**config.mk**
```make
export PLATFORM = ihp-sg13g2
export DESIGN_NAME = fcnn_sequencer
export DESIGN_NICKNAME = d
export VERILOG_FILES = /design/src/rtl/fcnn_sequencer.sv
export SDC_FILE = /design/constraint.sdc
export NUM_CORES = 1
export LEC_CHECK = 0
export BUFFER_PORTS_ARGS = -buffer_cell sg13g2_buf_2
export CAP_MARGIN = 20
export CORE_MARGIN = 17
export CORE_UTILIZATION = 30
export DETAILED_ROUTE_END_ITERATION = 10
export HOLD_SLACK_MARGIN = 0.12
export SYNTH_ARGS = -nofsm -noshare
export SYNTH_HDL_FRONTEND = slang
export SYNTH_SLANG_ARGS = --single-unit
```
**constraint.sdc**
```tcl
create_clock -name clk -period 2.15 [get_ports clk]
set_input_delay 0.5375 -clock clk [delete_from_list [all_inputs] [get_ports clk]]
set_output_delay 0.5375 -clock clk [all_outputs]
set_load 0.02 [all_outputs]
```
**src/rtl/fcnn_sequencer.sv**
```systemverilog
// fcnn_sequencer: top-level controller for the 784-30-10 fully connected
// inference datapath. Latches the input image, steps the four datapath
// stages for their fixed latencies, then scans the output activations to
// find the winning class.
//
// state     | meaning
// ----------+---------------------------------------------------------
// S_IDLE    | waiting for start; result registers hold the last answer
// S_CAPTURE | one cycle, input image register loads iData
// S_M0      | matrixMult0 enabled for MULT0_LAT cycles
// S_A0      | hidden neuron layer enabled for ACT0_LAT cycles
// S_M1      | matrixMult1 enabled for MULT1_LAT cycles
// S_A1      | output neuron layer enabled for ACT1_LAT cycles
// S_SCAN    | serial argmax over N_OUT activations, one per cycle
// S_DONE    | one cycle, done pulse, result registers just updated

module fcnn_sequencer #(
   parameter int DATA_WIDTH = 8,
   parameter int N_OUT      = 10,
   parameter int IDX_W      = 4,
   parameter int MULT0_LAT  = 2,
   parameter int ACT0_LAT   = 1,
   parameter int MULT1_LAT  = 2,
   parameter int ACT1_LAT   = 1
) (
   input  logic                        clk,
   input  logic                        rst,
   input  logic                        start,
   input  logic                        abort,
   input  logic [N_OUT*DATA_WIDTH-1:0] out_data,
   output logic                        capture_en,
   output logic [3:0]                  stage_en,
   output logic                        busy,
   output logic                        done,
   output logic                        result_valid,
   output logic [IDX_W-1:0]            class_idx,
   output logic [DATA_WIDTH-1:0]       max_value
);

   localparam int MAX_M   = (MULT0_LAT > MULT1_LAT) ? MULT0_LAT : MULT1_LAT;
   localparam int MAX_A   = (ACT0_LAT > ACT1_LAT) ? ACT0_LAT : ACT1_LAT;
   localparam int MAX_S   = (MAX_M > MAX_A) ? MAX_M : MAX_A;
   localparam int MAX_LAT = (MAX_S > N_OUT) ? MAX_S : N_OUT;
   // Timer only ever holds latency-1, and N_OUT >= 2 keeps this >= 1.
   localparam int TMR_W   = $clog2(MAX_LAT);

   typedef enum logic [2:0] {
      S_IDLE    = 3'd0,
      S_CAPTURE = 3'd1,
      S_M0      = 3'd2,
      S_A0      = 3'd3,
      S_M1      = 3'd4,
      S_A1      = 3'd5,
      S_SCAN    = 3'd6,
      S_DONE    = 3'd7
   } state_t;

   state_t                state_q, state_d;
   logic [TMR_W-1:0]      timer_q, timer_d;
   logic [IDX_W-1:0]      scan_idx_q, scan_idx_d;
   logic [DATA_WIDTH-1:0] max_run_q, max_run_d;
   logic [IDX_W-1:0]      idx_run_q, idx_run_d;
   logic                  capture_en_q, capture_en_d;
   logic [3:0]            stage_en_q, stage_en_d;
   logic                  busy_q, busy_d;
   logic                  done_q, done_d;
   logic                  result_valid_q, result_valid_d;
   logic [IDX_W-1:0]      class_idx_q, class_idx_d;
   logic [DATA_WIDTH-1:0] max_value_q, max_value_d;

   logic [DATA_WIDTH-1:0] elem;
   logic                  take;
   logic [DATA_WIDTH-1:0] cand_max;
   logic [IDX_W-1:0]      cand_idx;
   logic                  last;

   // Timer reload value for the state being entered.
   function automatic logic [TMR_W-1:0] load_val(input state_t s);
      logic [TMR_W-1:0] v;
      case (s)
         S_M0:    v = TMR_W'(MULT0_LAT - 1);
         S_A0:    v = TMR_W'(ACT0_LAT - 1);
         S_M1:    v = TMR_W'(MULT1_LAT - 1);
         S_A1:    v = TMR_W'(ACT1_LAT - 1);
         S_SCAN:  v = TMR_W'(N_OUT - 1);
         default: v = '0;
      endcase
      return v;
   endfunction

   // Select the activation currently under the scan index.
   always_comb begin
      elem = '0;
      for (int k = 0; k < N_OUT; k++) begin
         if (scan_idx_q == IDX_W'(k)) begin
            elem = out_data[k*DATA_WIDTH +: DATA_WIDTH];
         end
      end
   end

   // Running argmax step: first element loads, later ones must be strictly larger.
   always_comb begin
      take     = (scan_idx_q == '0) || (elem > max_run_q);
      cand_max = take ? elem : max_run_q;
      cand_idx = take ? scan_idx_q : idx_run_q;
   end

   // Next-state, timer, scan and registered-output computation.
   always_comb begin
      state_d        = state_q;
      timer_d        = timer_q;
      scan_idx_d     = scan_idx_q;
      max_run_d      = max_run_q;
      idx_run_d      = idx_run_q;
      class_idx_d    = class_idx_q;
      max_value_d    = max_value_q;
      result_valid_d = result_valid_q;
      last           = (timer_q == '0);

      case (state_q)
         S_IDLE: begin
            if (start) begin
               state_d        = S_CAPTURE;
               result_valid_d = 1'b0;
            end
         end
         S_CAPTURE: state_d = S_M0;
         S_M0:      if (last) state_d = S_A0;
         S_A0:      if (last) state_d = S_M1;
         S_M1:      if (last) state_d = S_A1;
         S_A1:      if (last) state_d = S_SCAN;
         S_SCAN: begin
            max_run_d  = cand_max;
            idx_run_d  = cand_idx;
            scan_idx_d = scan_idx_q + IDX_W'(1);
            if (last) begin
               state_d        = S_DONE;
               class_idx_d    = cand_idx;
               max_value_d    = cand_max;
               result_valid_d = 1'b1;
            end
         end
         S_DONE:  state_d = S_IDLE;
         default: state_d = S_IDLE;
      endcase

      // Abort discards the run, including a result that was about to land.
      if (abort && (state_q != S_IDLE)) begin
         state_d        = S_IDLE;
         class_idx_d    = class_idx_q;
         max_value_d    = max_value_q;
         result_valid_d = result_valid_q;
      end

      if (state_d != state_q) begin
         timer_d    = load_val(state_d);
         scan_idx_d = '0;
      end else if (!last) begin
         timer_d = timer_q - TMR_W'(1);
      end

      // Outputs are decoded from the next state so they are registered.
      capture_en_d = (state_d == S_CAPTURE);
      busy_d       = (state_d != S_IDLE);
      done_d       = (state_d == S_DONE);
      case (state_d)
         S_M0:    stage_en_d = 4'b0001;
         S_A0:    stage_en_d = 4'b0010;
         S_M1:    stage_en_d = 4'b0100;
         S_A1:    stage_en_d = 4'b1000;
         default: stage_en_d = 4'b0000;
      endcase
   end

   // State and output registers; reset overrides everything.
   always_ff @(posedge clk) begin
      if (rst) begin
         state_q        <= S_IDLE;
         timer_q        <= '0;
         scan_idx_q     <= '0;
         max_run_q      <= '0;
         idx_run_q      <= '0;
         capture_en_q   <= 1'b0;
         stage_en_q     <= 4'b0000;
         busy_q         <= 1'b0;
         done_q         <= 1'b0;
         result_valid_q <= 1'b0;
         class_idx_q    <= '0;
         max_value_q    <= '0;
      end else begin
         state_q        <= state_d;
         timer_q        <= timer_d;
         scan_idx_q     <= scan_idx_d;
         max_run_q      <= max_run_d;
         idx_run_q      <= idx_run_d;
         capture_en_q   <= capture_en_d;
         stage_en_q     <= stage_en_d;
         busy_q         <= busy_d;
         done_q         <= done_d;
         result_valid_q <= result_valid_d;
         class_idx_q    <= class_idx_d;
         max_value_q    <= max_value_d;
      end
   end

   assign capture_en   = capture_en_q;
   assign stage_en     = stage_en_q;
   assign busy         = busy_q;
   assign done         = done_q;
   assign result_valid = result_valid_q;
   assign class_idx    = class_idx_q;
   assign max_value    = max_value_q;

endmodule

```
**Yosys cells after proc, flatten, opt, wreduce, memory -nomap -nowiden**

Cells that the tools add are included.

- Add/sub/neg operators: 2
- $mul: 0
- Div/mod/pow operators: 0
- Magnitude comparators: 1
- Equality and inequality tests: 27
- Shifts and indexed selects: 0
- Mux-type cells: 27
- Bitwise logic cells: 1
- Reductions and logical operators: 12

Operators with widths:

| operator | number |
|---|---|
| two-way mux 8 bit | 11 |
| == test 3 bit (second input constant) | 8 |
| case mux 3 bit (8 select lines) | 1 |
| two-way mux 3 bit | 7 |
| == test 4 x 3 -> 1 bit (second input constant) | 4 |
| case mux 4 bit (4 select lines) | 1 |
| == test 3 x 2 -> 1 bit (second input constant) | 4 |
| two-way mux 4 bit | 3 |
| == test 4 x 2 -> 1 bit (second input constant) | 2 |
| == test 4 bit (second input constant) | 2 |
| > comparator 8 bit | 1 |
| logical NOT 4 bit | 2 |
| case mux 4 bit (2 select lines) | 1 |
| == test 3 x 1 -> 1 bit (second input constant) | 2 |
| nonzero test 3 bit | 2 |
| adder 4 x 1 -> 4 bit (second input constant) | 1 |
| == test 4 x 1 -> 1 bit (second input constant) | 1 |
| inequality test 2 bit (second input constant) | 2 |
| AND reduction 4 bit | 1 |
| OR reduction 2 bit | 2 |
| subtractor 4 x 1 -> 4 bit (second input constant) | 1 |
| logical NOT 3 bit | 1 |
| inequality test 3 bit | 1 |
| AND reduction 3 bit | 1 |
| other kinds (7) | 8 |

- Flip-flop bits (word level): 43
- Latch bits: 0
- Bits in writable memories: 0
- ROM bits: 0
- Input port bits: 84
- Output and inout bits: 20
- Word-level logic and storage cells: 82
- Memories: 0

**Longest topological paths before layout**

Gate-level depths: netlist of the first run.

- Depth in word-level cells: 14
- Mapped depth: 15
- Gate-level depth less buffers: 10

**Least setup slack after synthesis of the first run**

No wires, ideal clock.

- Path type: input to register
- Start point: in out_data[66]
- End point: reg max_run_q[1]
- Arrival time: 1.885 ns
- Required time: 2.028 ns
- Path slack: 0.143 ns
- Stages on the path: 10
- Buffers on the path: 0
- Cell sequence: mux2_1 and3_1 a221oi_1 and2_2 xor2_1 and4_1 o21ai_1 a21o_2 a21oi_2 mux2_1

- Word-level cells in the longest chain between the ends: 5

RTL lines:

| element | line | text |
|---|---|---|
| start, declared | 30 | `input logic [N_OUT*DATA_WIDTH-1:0] out_data,` |
| two-way mux 8 bit (2 in series) | 95 | `if (scan_idx_q == IDX_W'(k)) begin` |
| > comparator 8 bit | 103 | `take = (scan_idx_q == '0) \|\| (elem > max_run_q);` |
| logical OR 1 bit | 103 |  |
| two-way mux 8 bit | 104 | `cand_max = take ? elem : max_run_q;` |
| end signal, assigned | 194 | `max_run_q <= max_run_d;` |
| end, declared | 61 | `logic [DATA_WIDTH-1:0] max_run_q, max_run_d;` |

Every way passes these cells.
A chain may end at the register's enable or synchronous reset.

**Worst setup path in the final report of the first run**

- Start point: in out_data[59]
- End point: reg max_run_q[4]

- Word-level cells in the longest chain between the ends: 6

RTL lines:

| element | line |
|---|---|
| two-way mux 8 bit (3 in series) | 95 |
| > comparator 8 bit | 103 |
| logical OR 1 bit | 103 |
| two-way mux 8 bit | 104 |

Every way passes these cells.

==> impl_metrics.json, run 1 <==
{
  "synth_seq_cells": 43,
  "fin_nets": 708,
  "fmax_ghz": 0.483,
  "synth_area_sq_um": 6220,
  "arrival_ps": 2120,
  "holdCritPathClass": "flip-flop to flip-flop",
  "dp_slack_ps": -56.5,
  "totalWireLength_microns": 15100,
  "setup_slack_ps": 81.5,
  "wl_per_cell_microns": 24.1,
  "place_area_sq_um": 7340,
  "cts_max_level": 3,
  "setup_viol": 0,
  "start_util": 0.310,
  "vias": 3606,
  "clk_latency_ps": 170,
  "p_leak_nw": 798,
  "crit_type": "input pin to flip-flop",
  "final_antenna_net_count": 0,
  "finClkSkew_ps": 5.47,
  "portBuffers": 103,
  "die_area_sq_um": 31700,
  "taps": 0,
  "antennaDiodeCount": 0,
  "core_sq_um": 20100,
  "synth_top_area_frac": 0.339,
  "die_h_microns": 178,
  "ys_types": 41,
  "start_kind": "input pin",
  "slew_headroom": 0.847,
  "period_minus_slack_ps": 2070,
  "rsz0062_at_grt": "yes",
  "root_buffer": "buf_8",
  "cts_buffers": 9,
  "ir_drop_mv": 2.49,
  "cp.required_ps": 2210,
  "synth_top_cell_by_area": "dfrbpq_1",
  "drc": 0,
  "grt_max_degree": 9,
  "gp_congestion": 0.478,
  "grt_pass1_vias": 3618,
  "drv_slew": 0,
  "clock_sinks": 43,
  "synth_area_leaders": "dfrbpq_1 (34%), mux2_1 (6.7%), nand3_1 (6.1%)",
  "power_density_nw_per_um2": 226,
  "clk_pin_slew_ps": 30,
  "tns_ps": 0,
  "endpoint_kind": "flip-flop",
  "hold_violations": 0,
  "ios": 104,
  "drive_gt1_frac": 0.257,
  "grt_pass1_wl_microns": 23100,
  "antenna_found_initial": 0,
  "fin_util": 0.392,
  "critical_path_peak_fanout": 7,
  "dr.first_iter.drc_count": 216,
  "layout_commonest_cell": "buf_2",
  "row_count": 37,
  "drv_cap": 0,
  "cts_tree": "built",
  "nFillCells": 1313,
  "grt_overflow": 0,
  "final_cell_area_sq_um": 7870,
  "outcome": "complete, no violations",
  "drt_pass1_iterations": 4,
  "dp_hpwl_microns": 12500,
  "tightest_slew_ps": 384,
  "post-route-period-util": 0.962,
  "yosysWarnings": 1,
  "vias_per_cell": 5.75,
  "avgSynthCellArea_sq_um": 14.5,
  "yosysSeqAreaShare": 0.339,
  "die_w_microns": 178,
  "area_growth_syn_to_layout_pct": 26.5,
  "drv_fanout": 0,
  "grt_use_total": 0.0634,
  "final_cell_mix": "buf_2 (113), buf_1 (53), nor2_1 (47), tiehi (43), nand3_1 (42)",
  "clock_path_buffers": 2,
  "synthCells": 429
}
## sequential cells by signal (all words and copies together), names as in the netlist
register and count:
result_valid 1, max_value 8, scan_idx_q 4, done 1, state_q 3, busy 1
idx_run_q 4, capture_en 1, class_idx 4, stage_en 4, timer_q 4, max_run_q 8
## metal layers
metal,wire length [microns],global-route usage
Metal2,8580,0.168
Metal3,5800,0.0923
Metal4,763,0.00185
Metal5,0,0
## power by group
group          switching [mW]  internal, mW
logic                  0.0791        0.0774
registers             0.00237          1.09
clock network           0.211         0.314
## metrics by stage
step / power, mW / std cells / hold WS (ps)
after floorplan: 1.18 / 471 / 281
after global placement: 1.25 / 598 / 295
after detailed placement: 1.25 / 598 / 298
after CTS: 1.79 / 613 / 307
after global routing: 1.84 / 627 / 341
final: 1.78 / 627 / 302
## synth_stat cells
cell,instances
nand3b_1,9
buf_16,2
nand3_1,42
and4_2,1
nand2b_2,1
or3_2,1
nor3_1,14
dlygate4sd2_1,1
nand4_1,12
and4_1,2
nor3_2,2
nand2_1,29
a21oi_2,3
buf_8,14
a22oi_1,12
and2_1,8
a21o_1,3
inv_2,2
nor4_1,2
tiehi,1
nor2_1,47
nor2b_1,17
a21o_2,1
nor2b_2,2
and3_1,4
buf_2,1
dfrbpq_1,43
a221oi_1,12
xor2_1,2
nor2_2,1
inv_1,13
or3_1,3
buf_1,13
nand2b_1,5
or2_1,2
mux2_1,23
xnor2_1,9
a21oi_1,31
o21ai_1,34
buf_4,4
and2_2,1
## logic make-up (layout without fill, tap and decap cells)
kind of cell,count (synthesis),count (layout),share of synthesized area
compound gates,96,96,0.159
xor+xnor,11,11,0.0257
buf+inv,50,206,0.110
flops,43,43,0.339
mux,23,23,0.0671
other cells,1,43,0.00117
simple gates,205,205,0.299
## final timing paths
| path | from | endpoint | slack (ps) | cells past startpoint |
|---|---|---|---|---|
| max | out_data[59] | max_run_q[4] | 80 | 13 |
| min | result_valid | result_valid | 300 | 2 |
| max reg2reg | scan_idx_q[1] | max_run_q[4] | 100 | 13 |
| min reg2reg | result_valid | result_valid | 300 | 2 |
## final cells by class
cell class                 count  area (sq um)  area share
clock buffer                   9           212      0.0270
inverter                      15          88.9      0.0113
multi-input combinational    335          3470       0.441
clock inverter                 5          27.2     0.00346
sequential                    43          2110       0.268
tie                           43           312      0.0396
timing repair buffer         177          1650       0.210
## repair_timing
action	CTS	global route
endpoints found under the setup margin	5	22
pin swaps	1	20
setup buffers	1	14
resized for setup	2	36
hold buffers	0	0
## worst max-delay path, cell delays in order
cell	delay, ps
buf_2	60
and2_1	80
a221oi_1	150
or3_2	150
and3_1	130
xnor2_1	110
and4_1	200
o21ai_1	110
a21o_2	190
buf_1	90
a21oi_2	70
buf_8	100
mux2_1	160
Note: power is estimated with default switching activity, not from simulation.
==> run 2: changes to the inputs <==
Settings changed: CELL_PAD_IN_SITES_DETAIL_PLACEMENT set to 1, CELL_PAD_IN_SITES_GLOBAL_PLACEMENT set to 1, PLACE_DENSITY_LB_ADDON set to 0.1.
==> impl_metrics.json, run 2 (synthesized netlist as in run 1, its figures left out) <==
{
  "grt_pass1_vias": 3837,
  "grt_use_total": 0.0726,
  "slowest_delay_ps": 210,
  "p_leak_nw": 741,
  "die_area_sq_um": 31700,
  "hold_buffers": 0,
  "area_growth_syn_to_layout_pct": 25.3,
  "dp_hpwl_microns": 14200,
  "cts_max_level": 3,
  "root_buffer": "buf_8",
  "dp_slack_ps": -73.2,
  "antennaDiodeCount": 0,
  "power_density_nw_per_um2": 230,
  "crit_type": "input pin to flip-flop",
  "rr_startpoint": "scan_idx_q[0]",
  "crit_chain": "buf_2 > nor2b_1 > a22oi_1 > a21o_1 > and3_1 > xnor2_1 > and4_1 > o21ai_1 > a21o_2 > buf_1 > a21oi_2 > buf_8 > mux2_1",
  "wl_per_cell_microns": 27.1,
  "grt_pass1_wl_microns": 26100,
  "cts_tree": "built",
  "vias": 3495,
  "wl_metal3_microns": 6780,
  "ios": 104,
  "power_mw": 1.80,
  "tns_ps": 0,
  "drt_pass1_iterations": 4,
  "slowest_stage": "and4_1",
  "drv_slew": 0,
  "die_h_microns": 178,
  "taps": 0,
  "grt_overflow": 0,
  "cts_buffers": 9,
  "holdCritPathClass": "flip-flop to flip-flop",
  "gp_congestion": 0.483,
  "clk_pin_slew_ps": 30,
  "finClkSkew_ps": 6.54,
  "setup_viol": 0,
  "wl_metal4_microns": 380,
  "slew_headroom": 0.839,
  "cp_top_family": "compound AO/OA/AOI/OAI gates",
  "grt_max_degree": 9,
  "hold_violations": 0,
  "setup_slack_ps": 129,
  "hold_depth": 2,
  "antenna_found_initial": 0,
  "layout_commonest_cell": "buf_2",
  "rrSetupSlack_ps": 140,
  "final_antenna_net_count": 0,
  "start_kind": "input pin",
  "vias_per_cell": 5.61,
  "totalWireLength_microns": 16900,
  "cp.buffers_inverters": 3,
  "period_minus_slack_ps": 2020,
  "dr.first_iter.drc_count": 117,
  "die_w_microns": 178,
  "timing.hold.ws_ps": 306,
  "drive_gt1_frac": 0.258,
  "clk_latency_ps": 180,
  "min-delay-start": "result_valid",
  "outcome": "complete, no violations",
  "fmax_ghz": 0.495,
  "arrival_ps": 2080,
  "reg2reg_depth": 14,
  "fin_nets": 704,
  "clock_path_buffers": 2,
  "fin_util": 0.389,
  "nFillCells": 1532,
  "hold_path_end": "result_valid",
  "post-route-period-util": 0.940,
  "metal2_length_microns": 9720,
  "drv_cap": 0,
  "clock_sinks": 43,
  "drc": 0,
  "portBuffers": 103,
  "final_cell_mix": "buf_2 (118), nor2_1 (46), buf_1 (46), tiehi (43), nand3_1 (42)",
  "start_util": 0.310,
  "endpoint_kind": "flip-flop",
  "tightest_slew_ps": 404,
  "ir_drop_mv": 2.76,
  "core_sq_um": 20100,
  "crit-reg2reg-capture": "max_run_q[0]",
  "row_count": 37,
  "critical_path_peak_fanout": 7,
  "drv_fanout": 0,
  "cp.required_ps": 2210
}
## run 2: report_power, final
| part | internal (mW) | switching [mW] |
|---|---|---|
| sequential | 1.09 | 0.00283 |
| combinational | 0.0768 | 0.0818 |
| clock | 0.315 | 0.228 |
## run 2: area by class of cell
type                       instances  area (sq um)  share of cell area
multi-input combinational        335          3460               0.443
sequential                        43          2110               0.271
timing repair buffer             173          1590               0.204
tie                               43           312              0.0400
clock buffer                       9           212              0.0272
inverter                          15          87.1              0.0112
clock inverter                     5          27.2             0.00349
## run 2: worst max path at each step
stage                       start           end  slack [ps]  cells after the start
floorplan            out_data[66]  max_run_q[1]         140                     10
global placement     out_data[76]  class_idx[3]         -40                     12
detailed placement   out_data[12]  idx_run_q[0]         -70                     12
CTS                 scan_idx_q[1]  idx_run_q[0]          10                     13
global route        scan_idx_q[0]  class_idx[1]          -3                     13
finish                out_data[3]  max_run_q[0]         130                     13
## run 2: what timing repair did
item | 4_1_cts | 5_1_grt
cloned | 0 | 0
setup buffers | 0 | 11
pin swaps | 0 | 18
setup endpoints to repair | 15 | 22
resized for setup | 1 | 24
## run 2: worst register-to-register path: stages (launching register included)
cell and delay, ps:
dfrbpq_2 190, buf_8 90, buf_8 90, nor2_2 130, a221oi_1 110, or3_2 210
and3_1 120, xnor2_1 100, and4_1 210, o21ai_1 80, a21o_2 160, buf_1 80
a21oi_2 70, buf_8 100, mux2_1 160
## run 2: stage by stage
stage / std cells / area (sq um)
global route: 623 / 7800
finish: 623 / 7800
detailed placement: 598 / 7390
global placement: 598 / 7390
CTS: 612 / 7640
floorplan: 471 / 6530
## run 2: per-layer routing
layer   vias to the layer above  global-route usage  part of all wire
Metal5                        -                   0                 0
Metal4                        0             0.00171             0.023
Metal2                     1564               0.192              0.58
Metal1                     1893                   -                 -
Metal3                       38               0.107              0.40
==> run 3: changes to the inputs <==
Settings changed: SKIP_LAST_GASP set to 1.
Clock period 2.15 ns to 2.2 ns, I/O delays scaled along.
==> impl_metrics.json, run 3 (synthesized netlist as in run 1, its figures left out) <==
{
  "outcome": "complete, no violations",
  "power.switching_mw": 0.312,
  "hold_depth": 2,
  "clock_sinks": 43,
  "ir_drop_mv": 5.41,
  "swShare": 0.177,
  "metal2_length_microns": 9600,
  "cp.buffers_inverters": 2,
  "power_density_nw_per_um2": 229,
  "critical_path_peak_fanout": 4,
  "tightest_slew_ps": 427,
  "area_growth_syn_to_layout_pct": 23.3,
  "setup_slack_ps": 171,
  "p_clk_frac": 0.305,
  "period_minus_slack_ps": 2030,
  "wl_metal4_microns": 314,
  "core_sq_um": 20100,
  "drt_pass1_iterations": 4,
  "finClkSkew_ps": 6.16,
  "antennaDiodeCount": 0,
  "cts_max_level": 3,
  "reg2reg_depth": 13,
  "crit_chain": "buf_2 > mux2_1 > and3_1 > a221oi_1 > and2_2 > xor2_1 > and4_1 > o21ai_1 > a21o_2 > buf_4 > a221oi_1 > a21oi_1",
  "combPwrFrac": 0.087,
  "wl_per_cell_microns": 27.9,
  "cts_buffers": 9,
  "totalWireLength_microns": 17100,
  "setup_viol": 0,
  "cp.required_ps": 2250,
  "crit_type": "input pin to flip-flop",
  "p_leak_nw": 748,
  "fmax_ghz": 0.493,
  "drv_fanout": 0,
  "slew_headroom": 0.830,
  "final_cell_area_sq_um": 7670,
  "grt_max_degree": 9,
  "arrival_ps": 2080,
  "vias_per_cell": 5.87,
  "grt_use_total": 0.0731,
  "gp_congestion": 0.475,
  "final_cell_mix": "buf_2 (114), nor2_1 (47), tiehi (43), nand3_1 (42)",
  "final_cells": 611,
  "ios": 104,
  "grt_pass1_wl_microns": 26400,
  "drive_gt1_frac": 0.250,
  "cts_tree": "built",
  "root_buffer": "buf_8",
  "portBuffers": 103,
  "hold_path_end": "result_valid",
  "drv_cap": 0,
  "cp_common_cell": "a221oi_1",
  "nFillCells": 1518,
  "clk_latency_ps": 180,
  "drc": 0,
  "start_kind": "input pin",
  "drv_slew": 0,
  "antenna_found_initial": 0,
  "tns_ps": 0,
  "rrSetupSlack_ps": 180,
  "internal_power_mw": 1.45,
  "power_mw": 1.76,
  "wl_metal3_microns": 7130,
  "multiInputGateArea_sq_um": 3450,
  "layout_commonest_cell": "buf_2",
  "taps": 0,
  "endpoint_kind": "flip-flop",
  "dp.cells": 595,
  "hold_violations": 0,
  "rr_startpoint": "scan_idx_q[0]",
  "clock_path_buffers": 2,
  "slowest_delay_ps": 210,
  "cp_top_family": "compound AO/OA/AOI/OAI gates",
  "die_w_microns": 178,
  "final_antenna_net_count": 0,
  "final-seq-area_sq_um": 2110,
  "fin_nets": 692,
  "hold_buffers": 0,
  "die_area_sq_um": 31700,
  "crit-reg2reg-capture": "idx_run_q[1]",
  "die_h_microns": 178,
  "vias": 3586,
  "grt_overflow": 0,
  "holdCritPathClass": "flip-flop to flip-flop",
  "dp_slack_ps": -64.8,
  "min-delay-start": "result_valid",
  "grt_pass1_vias": 3887,
  "place_area_sq_um": 7340,
  "clk_pin_slew_ps": 30,
  "rsz0062_at_grt": "yes",
  "dr.first_iter.drc_count": 138,
  "start_util": 0.310,
  "row_count": 37,
  "pwr-share-seq": 0.608,
  "dp_hpwl_microns": 14200,
  "post-route-period-util": 0.922,
  "slowest_stage": "a221oi_1"
}
[run 3: layout make-up]
class	count	area share
Multi-Input combinational cell	335	0.450
Sequential cell	43	0.275
Timing Repair Buffer	161	0.192
Tie cell	43	0.0407
Clock buffer	9	0.0277
Inverter	15	0.0111
Clock inverter	5	0.00355
[run 3: worst max path at each step]
stage                             start      endpoint  slack, ps  depth (start not counted)
final                      out_data[74]  idx_run_q[1]        170                         12
after global routing      scan_idx_q[2]  idx_run_q[2]         -8                         13
after global placement     out_data[76]  class_idx[3]        -60                         12
after floorplan            out_data[66]  max_run_q[1]        180                         10
after detailed placement   out_data[68]  idx_run_q[3]        -60                         12
after CTS                 scan_idx_q[1]  class_idx[3]         20                         12
[run 3: power by group through the flow]
| stage | sequential [mW] | combinational, mW | clock (mW) |
|---|---|---|---|
| finish | 1.07 | 0.153 | 0.538 |
| CTS | 1.07 | 0.150 | 0.555 |
| global route | 1.07 | 0.170 | 0.580 |
| global placement | 1.08 | 0.148 | 0 |
| floorplan | 1.08 | 0.0755 | 0 |
| detailed placement | 1.08 | 0.150 | 0 |
[run 3: worst reg2reg max path: stages, from the launching register on]
cell	delay, ps
dfrbpq_2	220
buf_8	100
buf_1	80
mux2_1	170
nand2_1	40
a21o_1	140
and3_1	170
xnor2_1	100
and4_1	180
o21ai_1	90
a21o_2	170
buf_4	90
a221oi_1	210
a21oi_1	110
[run 3: what timing repair did]
item                                    CTS  global route
setup buffers                             0             2
endpoints found under the setup margin    0            22
gates resized for setup                   0            18
[run 3: metal layers]
layer   GRT usage  vias up  share of wire
Metal1          -     1871              -
Metal2      0.190     1674           0.56
Metal3      0.111       39           0.42
Metal4   0.000712        2          0.018
Metal5          0        -         0.0015
[run 3: per-stage QoR]
step           utilization  hold slack, ps
2_1_floorplan            -             281
3_3_place_gp         0.366             298
3_5_place_dp         0.366             296
4_1_cts              0.378             306
5_1_grt              0.382             326
6_report             0.382             305
